[config.mk]
export PLATFORM = asap7
export DESIGN_NAME = piso_serializer_flat
export DESIGN_NICKNAME = d
export VERILOG_FILES = /design/src/rtl/piso_serializer_if.sv /design/src/rtl/piso_serializer.sv /design/src/flat_wrapper.sv
export SDC_FILE = /design/constraint.sdc
export NUM_CORES = 1
export LEC_CHECK = 0
export ABC_CLOCK_PERIOD_IN_PS = 200
export CORE_AREA = 1 1 5.1 5.3
export CORNER = BC
export CTS_BUF_LIST = BUFx4_ASAP7_75t_R BUFx8_ASAP7_75t_R
export DETAILED_ROUTE_END_ITERATION = 6
export DIE_AREA = 0 0 6.1 6.3
export DONT_BUFFER_PORTS = 1
export PLACE_DENSITY = 0.7
export SLEW_MARGIN = 20
export SYNTH_ARGS = -nofsm -noshare
export SYNTH_HDL_FRONTEND = slang
export SYNTH_SLANG_ARGS = --single-unit
[constraint.sdc]
# times in ps, capacitances in fF
create_clock -name clk -period 200 [get_ports clk]
set_input_delay 30 -clock clk [delete_from_list [all_inputs] [get_ports clk]]
set_output_delay 30 -clock clk [all_outputs]
set_load 5 [all_outputs]
[src/rtl/piso_serializer_if.sv]
// Handshake and serial-link bundle between a word source and piso_serializer.
// The word source drives data_in/valid/ce; the serializer drives the rest.
interface piso_serializer_if #(
  parameter int N = 6
);
  logic [N-1:0] data_in;
  logic         valid;
  logic         ready;
  logic         ce;
  logic         ser_out;
  logic         frame;
  logic         done;

  modport master (
    output data_in,
    output valid,
    output ce,
    input  ready,
    input  ser_out,
    input  frame,
    input  done
  );

  modport slave (
    input  data_in,
    input  valid,
    input  ce,
    output ready,
    output ser_out,
    output frame,
    output done
  );
endinterface

[src/rtl/piso_serializer.sv]
// Parallel-in serial-out transmitter: takes an N-bit word on a valid/ready
// handshake and shifts it out one bit per ce tick, framed by frame and done.
module piso_serializer #(
  parameter int N         = 6,
  parameter bit MSB_FIRST = 1'b1
) (
  input logic              clk,
  input logic              rst_n,
  piso_serializer_if.slave bus
);

  localparam int CW = (N > 1) ? $clog2(N) : 1;
  localparam logic [CW-1:0] LAST = CW'(N - 1);

  typedef enum logic {
    IDLE  = 1'b0,
    SHIFT = 1'b1
  } state_t;

  state_t          state_r;
  state_t          state_s;
  logic [N-1:0]    shift_r;
  logic [N-1:0]    shift_s;
  logic [CW-1:0]   cnt_r;
  logic [CW-1:0]   cnt_s;
  logic            ser_r;
  logic            ser_s;
  logic            frame_r;
  logic            frame_s;
  logic            done_r;
  logic            done_s;
  logic            ready_s;
  logic            load_s;
  logic            step_s;
  logic            last_s;

  // Bit of a word that goes on the line first, given the shift direction.
  function automatic logic first_bit(input logic [N-1:0] w);
    if (MSB_FIRST) begin
      first_bit = w[N-1];
    end else begin
      first_bit = w[0];
    end
  endfunction

  // Word after one bit has been consumed from the transmit end.
  function automatic logic [N-1:0] shift_once(input logic [N-1:0] w);
    if (MSB_FIRST) begin
      shift_once = {w[N-2:0], 1'b0};
    end else begin
      shift_once = {1'b0, w[N-1:1]};
    end
  endfunction

  assign load_s = (state_r == IDLE) && bus.valid;
  assign step_s = (state_r == SHIFT) && bus.ce;
  assign last_s = (cnt_r == LAST);

  // State register
  always_ff @(posedge clk or negedge rst_n) begin
    if (!rst_n) begin
      state_r <= IDLE;
    end else begin
      state_r <= state_s;
    end
  end

  // Next-state decode; ce in IDLE and valid in SHIFT are ignored
  always_comb begin
    state_s = state_r;
    case (state_r)
      IDLE: begin
        if (bus.valid) begin
          state_s = SHIFT;
        end else begin
          state_s = IDLE;
        end
      end
      SHIFT: begin
        if (bus.ce && last_s) begin
          state_s = IDLE;
        end else begin
          state_s = SHIFT;
        end
      end
      default: begin
        state_s = IDLE;
      end
    endcase
  end

  // Datapath next values: load, advance one bit, or close the frame
  always_comb begin
    shift_s = shift_r;
    cnt_s   = cnt_r;
    ser_s   = ser_r;
    frame_s = frame_r;
    done_s  = 1'b0;
    if (load_s) begin
      // a ce on the load edge is not a bit tick, so the first bit gets a full period
      shift_s = bus.data_in;
      cnt_s   = {CW{1'b0}};
      ser_s   = first_bit(bus.data_in);
      frame_s = 1'b1;
    end else if (step_s && !last_s) begin
      shift_s = shift_once(shift_r);
      cnt_s   = cnt_r + CW'(1'b1);
      ser_s   = first_bit(shift_once(shift_r));
      frame_s = 1'b1;
    end else if (step_s) begin
      shift_s = {N{1'b0}};
      cnt_s   = {CW{1'b0}};
      ser_s   = 1'b0;
      frame_s = 1'b0;
      done_s  = 1'b1;
    end else begin
      shift_s = shift_r;
      cnt_s   = cnt_r;
      ser_s   = ser_r;
      frame_s = frame_r;
      done_s  = 1'b0;
    end
  end

  // Datapath and output registers; reset aborts any word in flight
  always_ff @(posedge clk or negedge rst_n) begin
    if (!rst_n) begin
      shift_r <= {N{1'b0}};
      cnt_r   <= {CW{1'b0}};
      ser_r   <= 1'b0;
      frame_r <= 1'b0;
      done_r  <= 1'b0;
    end else begin
      shift_r <= shift_s;
      cnt_r   <= cnt_s;
      ser_r   <= ser_s;
      frame_r <= frame_s;
      done_r  <= done_s;
    end
  end

  // Output decode: ready follows the state directly
  always_comb begin
    ready_s = 1'b0;
    case (state_r)
      IDLE:    ready_s = 1'b1;
      SHIFT:   ready_s = 1'b0;
      default: ready_s = 1'b0;
    endcase
  end

  assign bus.ready   = ready_s;
  assign bus.ser_out = ser_r;
  assign bus.frame   = frame_r;
  assign bus.done    = done_r;

endmodule

[src/flat_wrapper.sv]
// flat-port wrapper written by rule: the top's interface ports become plain ports
module piso_serializer_flat 
#(
  parameter int N         = 6,
  parameter bit MSB_FIRST = 1'b1
)
  (clk, rst_n, bus_data_in, bus_valid, bus_ce, bus_ready, bus_ser_out, bus_frame, bus_done);
  piso_serializer_if #(.N(N)) bus_i ();
  input logic clk;
  input logic rst_n;
  input wire logic [$bits(bus_i.data_in)-1:0] bus_data_in;
  input wire logic [$bits(bus_i.valid)-1:0] bus_valid;
  input wire logic [$bits(bus_i.ce)-1:0] bus_ce;
  output wire logic [$bits(bus_i.ready)-1:0] bus_ready;
  output wire logic [$bits(bus_i.ser_out)-1:0] bus_ser_out;
  output wire logic [$bits(bus_i.frame)-1:0] bus_frame;
  output wire logic [$bits(bus_i.done)-1:0] bus_done;
  assign bus_i.data_in = bus_data_in;
  assign bus_i.valid = bus_valid;
  assign bus_i.ce = bus_ce;
  assign bus_ready = bus_i.ready;
  assign bus_ser_out = bus_i.ser_out;
  assign bus_frame = bus_i.frame;
  assign bus_done = bus_i.done;
  piso_serializer #(.N(N), .MSB_FIRST(MSB_FIRST)) u_core (.clk(clk), .rst_n(rst_n), .bus(bus_i));
endmodule
==> key figures, run 1 <==
Placed design
  – Dpl hpwl: 104 um
  – Cell Area, Placed: 9.37 um2
  – I/O Buffers: 0
  – Number of instances in the placed design: 90
  – GP Congestion: 0.463

Min path
  – HP Class: input port to flop
  – Beginning of the worst hold path: bus_valid

Logic synthesis
  – Async set or reset register ratio after synthesis: 1.00
  – Yosys reg bits: 12
  – Sequential share of the synthesized area: 0.574
  – YS warnings: 1
  – Post-Synthesis Cells: 48
  – Largest cells by area after synthesis: DFFASRHQNx1 (57%), AO222x2 (11%), INVx1 (6.6%)
  – Primary FF master, synth: DFFASRHQNx1
  – Synth unique cells: 15
  – Yosys top cell by area: DFFASRHQNx1
  – Synth top area share: 0.574
  – Synth Area per Inst: 0.165 um2
  – Post-Syn Area: 7.93 um2
  – Synth top cells by count: DFFASRHQNx1 (12), INVx1 (12), AO222x2 (5)

Cells and area
  – Area occupied by multi-input gates: 2.76 um2
  – Syn-to-layout area delta: 32.5%
  – Share of cells above drive strength 1: 0.301
  – Fill cells: 84
  – Reg area: 4.55 um2
  – Final instance area: 10.5 um2
  – Antenna fix cells: 0
  – Final net count: 84
  – Final std cells w/o fill: 103

Power and ir drop
  – Pwr Total: 0.363 mW
  – Power density over cell area: 34500 nW/um2
  – P_leak: 4.42 nW
  – Max IR drop VDD: 7.88 mV

Detailed routing
  – DRC: 0
  – TritonRoute pass-1 iters: 2
  – M3 WL post-DR: 58 um
  – Drt first-iter violations: 7
  – Routed WL: 127 um
  – Antenna Nets Post-Route: 0
  – DR vias: 543
  – Vias per cell: 5.27
  – M2 wire length: 43 um
  – WL M4: 13 um
  – Routed length per placed instance: 1.23 um

Worst setup path
  – Worst path arrival time: 177 ps
  – Setup CP Type: flop to flop
  – Setup crit start: u_core.state_r
  – Startpoint types: flop
  – Setup crit end kind: flop
  – Crit Path Max Fanout: 10
  – WP data required: 223 ps
  – R2R Path Start: u_core.state_r

STA
  – RSZ-0062 raised after global routing: false
  – Tcrit/Tclk final: 0.770
  – Final setup fails: 0
  – Layout Skew: 1.44 ps
  – Max Freq: 6500 MHz
  – Hold WS: 1.25 ps
  – Total Neg Setup Slack: 0 ps
  – Slew at the pin closest to its max-slew limit: 51.2 ps
  – Tmin final: 154 ps
  – Relative slew slack: 0.840
  – Final hold vios: 0
  – Pins over their slew limit: 0

GRT
  – Tot GR Track Use: 0.0481
  – Vias in the first global route: 524
  – Largest net degree at the start of global routing: 13
  – Overflow after GRT: 0
  – First-pass GRT wire length: 227 um

Clock tree
  – Root Buffer Master: BUFx4
  – Post-CTS Resized: 0
  – CTS H-Tree Depth: 1
  – Clock Path Buffers: 2
  – Num CTS Buffers: 3
  – Clk slew on worst S/H paths: 12 ps
  – CTS sink count: 12
  – CTS tree: done
  – Worst-Skew Late Latency: 36 ps

Status
  – Status: finished, final reports clean

Floorplan
  – Ports: 14
  – Rows: 15
  – Core Box Area: 16.4 um2
  – Width of the die: 6.10 um
  – Initial core utilization: 0.484
  – Die area: 38.4 um2
  – Die Y: 6.30 um

Run
  – Max Cap Viol: 0
[flip-flops by register name, summed over array words and instances, names as in the netlist]
register and cells:
u_core.bus.ser_out 1, u_core.shift_r 5, u_core.bus.frame 1, u_core.state_r 1
u_core.bus.done 1, u_core.cnt_r 3
[per-stage QoR]
| step | setup WS (ps) | util |
|---|---|---|
| final | 46.1 | 0.641 |
| after CTS | 46.6 | 0.632 |
| after global routing | 40.4 | 0.641 |
| after global placement | 48.3 | 0.572 |
| after detailed placement | 47.6 | 0.572 |
| after floorplan | 35.0 | - |
[kinds of logic (layout without fill, tap and decap cells)]
| group | count (synthesis) | after routing | share of synthesized area |
|---|---|---|---|
| buffers and inverters | 13 | 27 | 0.0735 |
| AO/OA/AOI/OAI | 16 | 16 | 0.267 |
| AND/OR/NAND/NOR | 6 | 6 | 0.0809 |
| other | 1 | 12 | 0.00551 |
| flip-flops | 12 | 12 | 0.574 |
[critical path, cell delays in order (launching register included)]
cell         delay, ps
DFFASRHQNx1         57
INVx2               20
AOI21x1             26
OR3x1               26
AOI211x1            10
[final cells by class]
class | count | share of cell area
clock buffers | 4 | 0.0458
flip-flops and latches | 12 | 0.433
repair buffers | 10 | 0.0707
inverters | 13 | 0.0555
multi-input cells | 22 | 0.262
well taps | 30 | 0.0832
tie cells | 12 | 0.0499
[per-layer routing]
layer,vias to the layer above,part of all wire,global-route usage
M3,31,0.46,0.0830
M6,0,0,0
M1,210,-,-
M2,289,0.34,0.0964
M4,13,0.10,0.0287
M7,-,0,0
M5,0,0.094,0.0326
[repair_timing]
action                                  in CTS  in global routing
hold buffers                                 7                  2
setup buffers                                0                  0
hold endpoints to repair                    17                  2
endpoints found under the setup margin       0                  0
[final timing paths]
kind / to / slack (ps) / depth (start not counted)
max: u_core.cnt_r[1] / 46 / 4
min: u_core.cnt_r[2] / 1 / 2
max reg2reg: u_core.cnt_r[1] / 46 / 4
min reg2reg: u_core.bus.frame / 41 / 1
max in group asynchronous: u_core.cnt_r[2] / 184 / 2
min in group asynchronous: u_core.cnt_r[1] / 7 / 2
[placed cells by master (no fill, tap or decap), types with 2 or more instances in the layout]
cell type and count:
INVx1 12, DFFASRHQNx1 12, TIEHIx1 12, BUFx2 9
AO222x2 5, AOI21x1 3, AO21x1 3, BUFx4 3
AND5x1 2, OR3x1 2, OAI21x1 2
[power breakdown]
part | switching [mW] | internal, mW
Sequential | 0.0221 | 0.123
Clock | 0.0293 | 0.0580
Combinational | 0.0747 | 0.0560
Total | 0.126 | 0.237
Note: power is estimated with default switching activity, not from simulation.
==> inputs of run 2 (changes only) <==
ABC_AREA = 1   (was default)
ABC_CLOCK_PERIOD_IN_PS = 130   (was 200)
CORE_AREA = 1 1 5.4 5.6   (was 1 1 5.1 5.3)
DIE_AREA = 0 0 6.4 6.6   (was 0 0 6.1 6.3)
PLACE_DENSITY = 0.78   (was 0.7)
clock period = 130 ps   (was 200 ps; I/O delays follow)
==> key figures, run 2 <==
Floorplan
  – Ports: 14 (unchanged)
  – Rows: 16 (+1)
  – Die area: 42.2 um2 (+9.9%)
  – Width of the die: 6.40 um (+4.9%)
  – Die Y: 6.60 um (+4.8%)
  – Core Box Area: 18.9 um2 (+15%)
  – Initial core utilization: 0.537 (+0.0534)

Logic synthesis
  – Count leader, synth: INVx1
  – Largest cells by area after synthesis: DFFASRHQNx1 (45%), NAND3x1 (7.9%), NAND2x1 (7.8%)
  – Async set or reset register ratio after synthesis: 1.00 (unchanged)
  – Primary FF master, synth: DFFASRHQNx1
  – Synth top area share: 0.448 (-0.125)
  – Synth unique cells: 17 (+2)
  – Post-Syn Area: 10.1 um2 (+28%)
  – YS warnings: 1 (unchanged)
  – Post-Synthesis Cells: 71 (+48%)
  – Synth top cells by count: INVx1 (13), DFFASRHQNx1 (12), NAND2x1 (9)
  – Yosys top cell by area: DFFASRHQNx1
  – Yosys reg bits: 12 (unchanged)
  – Sequential share of the synthesized area: 0.448 (-0.125)
  – Synth Area per Inst: 0.143 um2 (-14%)

Cells and area
  – Final std cells w/o fill: 136 (+32%)
  – Reg with most FFs: u_core.shift_r
  – Final core utilization: 0.720 (+0.0790)
  – Most common cell after layout, fill and taps aside: INVx1
  – Share of cells above drive strength 1: 0.327 (+0.0256)
  – Area occupied by multi-input gates: 4.84 um2 (+76%)
  – Syn-to-layout area delta: 34.0%
  – Final instance area: 13.6 um2 (+29%)
  – Reg area: 4.55 um2 (unchanged)
  – Biggest regs: u_core.shift_r (5), u_core.cnt_r (3)
  – Antenna fix cells: 0 (unchanged)
  – Final net count: 115 (+37%)
  – Max FFs per register: 5 (unchanged)
  – Fill cells: 87 (+3.6%)
  – Most frequent cells in the layout: INVx1 (13), DFFASRHQNx1 (12), TIEHIx1 (12)

Worst setup path
  – Top Family by Delay on Critical Path: flip-flops
  – CP max-delay cell: DFFASRHQNx1
  – WP data required: 111 ps (-112 ps)
  – Worst Path Buf+Inv: 1 (unchanged)
  – Startpoint types: flop
  – Setup crit end kind: output pin
  – R2R Path Start: u_core.state_r
  – Setup crit start: u_core.state_r
  – CP cell instances: BUFx3
  – Setup CP Type: flop to output pin
  – Crit Path Max Fanout: 5 (-5)
  – Worst path arrival time: 120 ps (-56 ps)
  – CP max stage delay: 56 ps (about the same)

STA
  – Total Neg Setup Slack: -34.8 ps (-34.8 ps)
  – Final hold vios: 0 (unchanged)
  – Final setup fails: 9 (+9)
  – Final worst slack: -9.78 ps (-55.8 ps)
  – Tcrit/Tclk final: 1.08
  – Layout Skew: 1.06 ps (-0.380 ps)
  – RSZ-0062 raised after global routing: true
  – Slew at the pin closest to its max-slew limit: 40.9 ps (-10.3 ps)
  – Max Freq: 7150 MHz
  – Tmin final: 140 ps
  – Relative slew slack: 0.872 (+0.0321)
  – Pins over their slew limit: 0 (unchanged)

Clock tree
  – Root Buffer Master: BUFx4
  – CTS sink count: 12 (unchanged)
  – Clk slew on worst S/H paths: 13 ps (about the same)
  – Num CTS Buffers: 3 (unchanged)
  – CTS H-Tree Depth: 1 (unchanged)
  – CTS tree: done
  – Worst-Skew Late Latency: 36 ps (about the same)
  – Post-CTS setup buffer count: 0 (unchanged)
  – Clock Path Buffers: 2 (unchanged)

Detailed routing
  – WL M4: 16 um (+23%)
  – DR vias: 710 (+31%)
  – Routed WL: 176 um (+39%)
  – Antenna Nets Post-Route: 0 (unchanged)
  – M2 wire length: 65 um (+51%)
  – Highest routed layer: M5
  – M3 WL post-DR: 83 um (+43%)
  – Vias per cell: 5.22 (-0.97%)
  – Routed length per placed instance: 1.29 um (+5.0%)
  – DRC: 0 (unchanged)
  – TritonRoute pass-1 iters: 2 (unchanged)
  – Drt first-iter violations: 6 (-1)

Min path
  – HP Class: input port to flop
  – Beginning of the worst hold path: bus_data_in[5]

GRT
  – Overflow after GRT: 0 (unchanged)
  – Vias in the first global route: 674 (+29%)
  – Tot GR Track Use: 0.0575 (+0.00936)
  – Largest net degree at the start of global routing: 13 (unchanged)
  – First-pass GRT wire length: 299 um (+32%)

Run
  – Max Cap Viol: 0 (unchanged)

Power and ir drop
  – Max IR drop VDD: 16.6 mV (+110%)
  – Power density over cell area: 50100 nW/um2 (+45%)
  – P_leak: 7.27 nW (+65%)

Placed design
  – I/O Buffers: 0 (unchanged)
  – Cell Area, Placed: 12.0 um2 (+28%)
  – Dpl hpwl: 126 um (+22%)
  – Number of instances in the placed design: 120 (+33%)
  – GP Congestion: 0.469 (+1.4%)

Status
  – Status: finished, violations left
  – Failing checks: setup timing
==> run 2: changes by cell type in the layout (fill, tap and decap cells not counted), sizes merged, moves of 5 or more <==
cell / before / now
NOR2: 0 / 8
NAND3: 0 / 5
BUF: 14 / 24
AND3: 1 / 8
AO222: 5 / 0
NAND2: 0 / 9
==> run 2: path summary, 6_finish.rpt <==
kind / end / slack (ps) / cells past startpoint
worst max-delay path: bus_ready / -10 / 1
worst min-delay path: u_core.bus.ser_out / 4 / 4
worst max register to register: u_core.shift_r[4] / -4 / 4
worst min register to register: u_core.bus.ser_out / 48 / 3
max in group asynchronous: u_core.cnt_r[1] / 113 / 3
min in group asynchronous: u_core.shift_r[1] / 7 / 3
==> run 2: report_power, final <==
part           internal, mW  switching (mW)
clock                0.0894          0.0487
combinational         0.144           0.186
sequential            0.186          0.0275
total                 0.419           0.262
==> run 2: tightest hold or removal path, stage by stage <==
cell     delay, ps
BUFx2           10
AND3x1          12
AOI21x1          5
NAND2x1          5
==> run 2: kinds of logic after synthesis <==
group / count (synthesis) / share of synthesized area
AOI/OAI and AO/OA: 9 / 0.0977
xor gates and xnor gates: 2 / 0.0316
buffers and inverters: 16 / 0.0920
DFF: 12 / 0.448
other: 1 / 0.00431
and+or+nand+nor: 31 / 0.326
==> run 2: metal layers <==
| metal | up-vias | global-route usage |
|---|---|---|
| M2 | 381 | 0.124 |
| M6 | 0 | 0 |
| M7 | - | 0 |
| M1 | 272 | - |
| M5 | 0 | 0.0345 |
| M4 | 12 | 0.0167 |
| M3 | 45 | 0.108 |
==> run 2: area by class of cell <==
cell class,instances,area share
multi-input cells,43,0.356
repair buffers,20,0.125
flip-flops and latches,12,0.334
well taps,32,0.0686
clock buffers,4,0.0354
inverters,13,0.0418
tie cells,12,0.0386
==> run 2: metrics by stage <==
stage	worst slack (ps)	hold slack [ps]	power (mW)
6_report	-9.78	3.66	0.681
5_1_grt	-12.3	3.42	0.704
4_1_cts	-9.28	4.00	0.679
3_5_place_dp	-8.36	2.79	0.524
3_3_place_gp	-5.87	2.83	0.518
2_1_floorplan	-36.8	2.60	0.461
==> run 2: timing repair <==
| item | 4_1_cts | 5_1_grt |
|---|---|---|
| pin swaps | 5 | 0 |
| hold buffers | 11 | 0 |
| gates cloned | 1 | 0 |
| endpoints found under the hold margin | 20 | 0 |
| gates resized for setup | 4 | 1 |
| setup endpoints to repair | 11 | 12 |
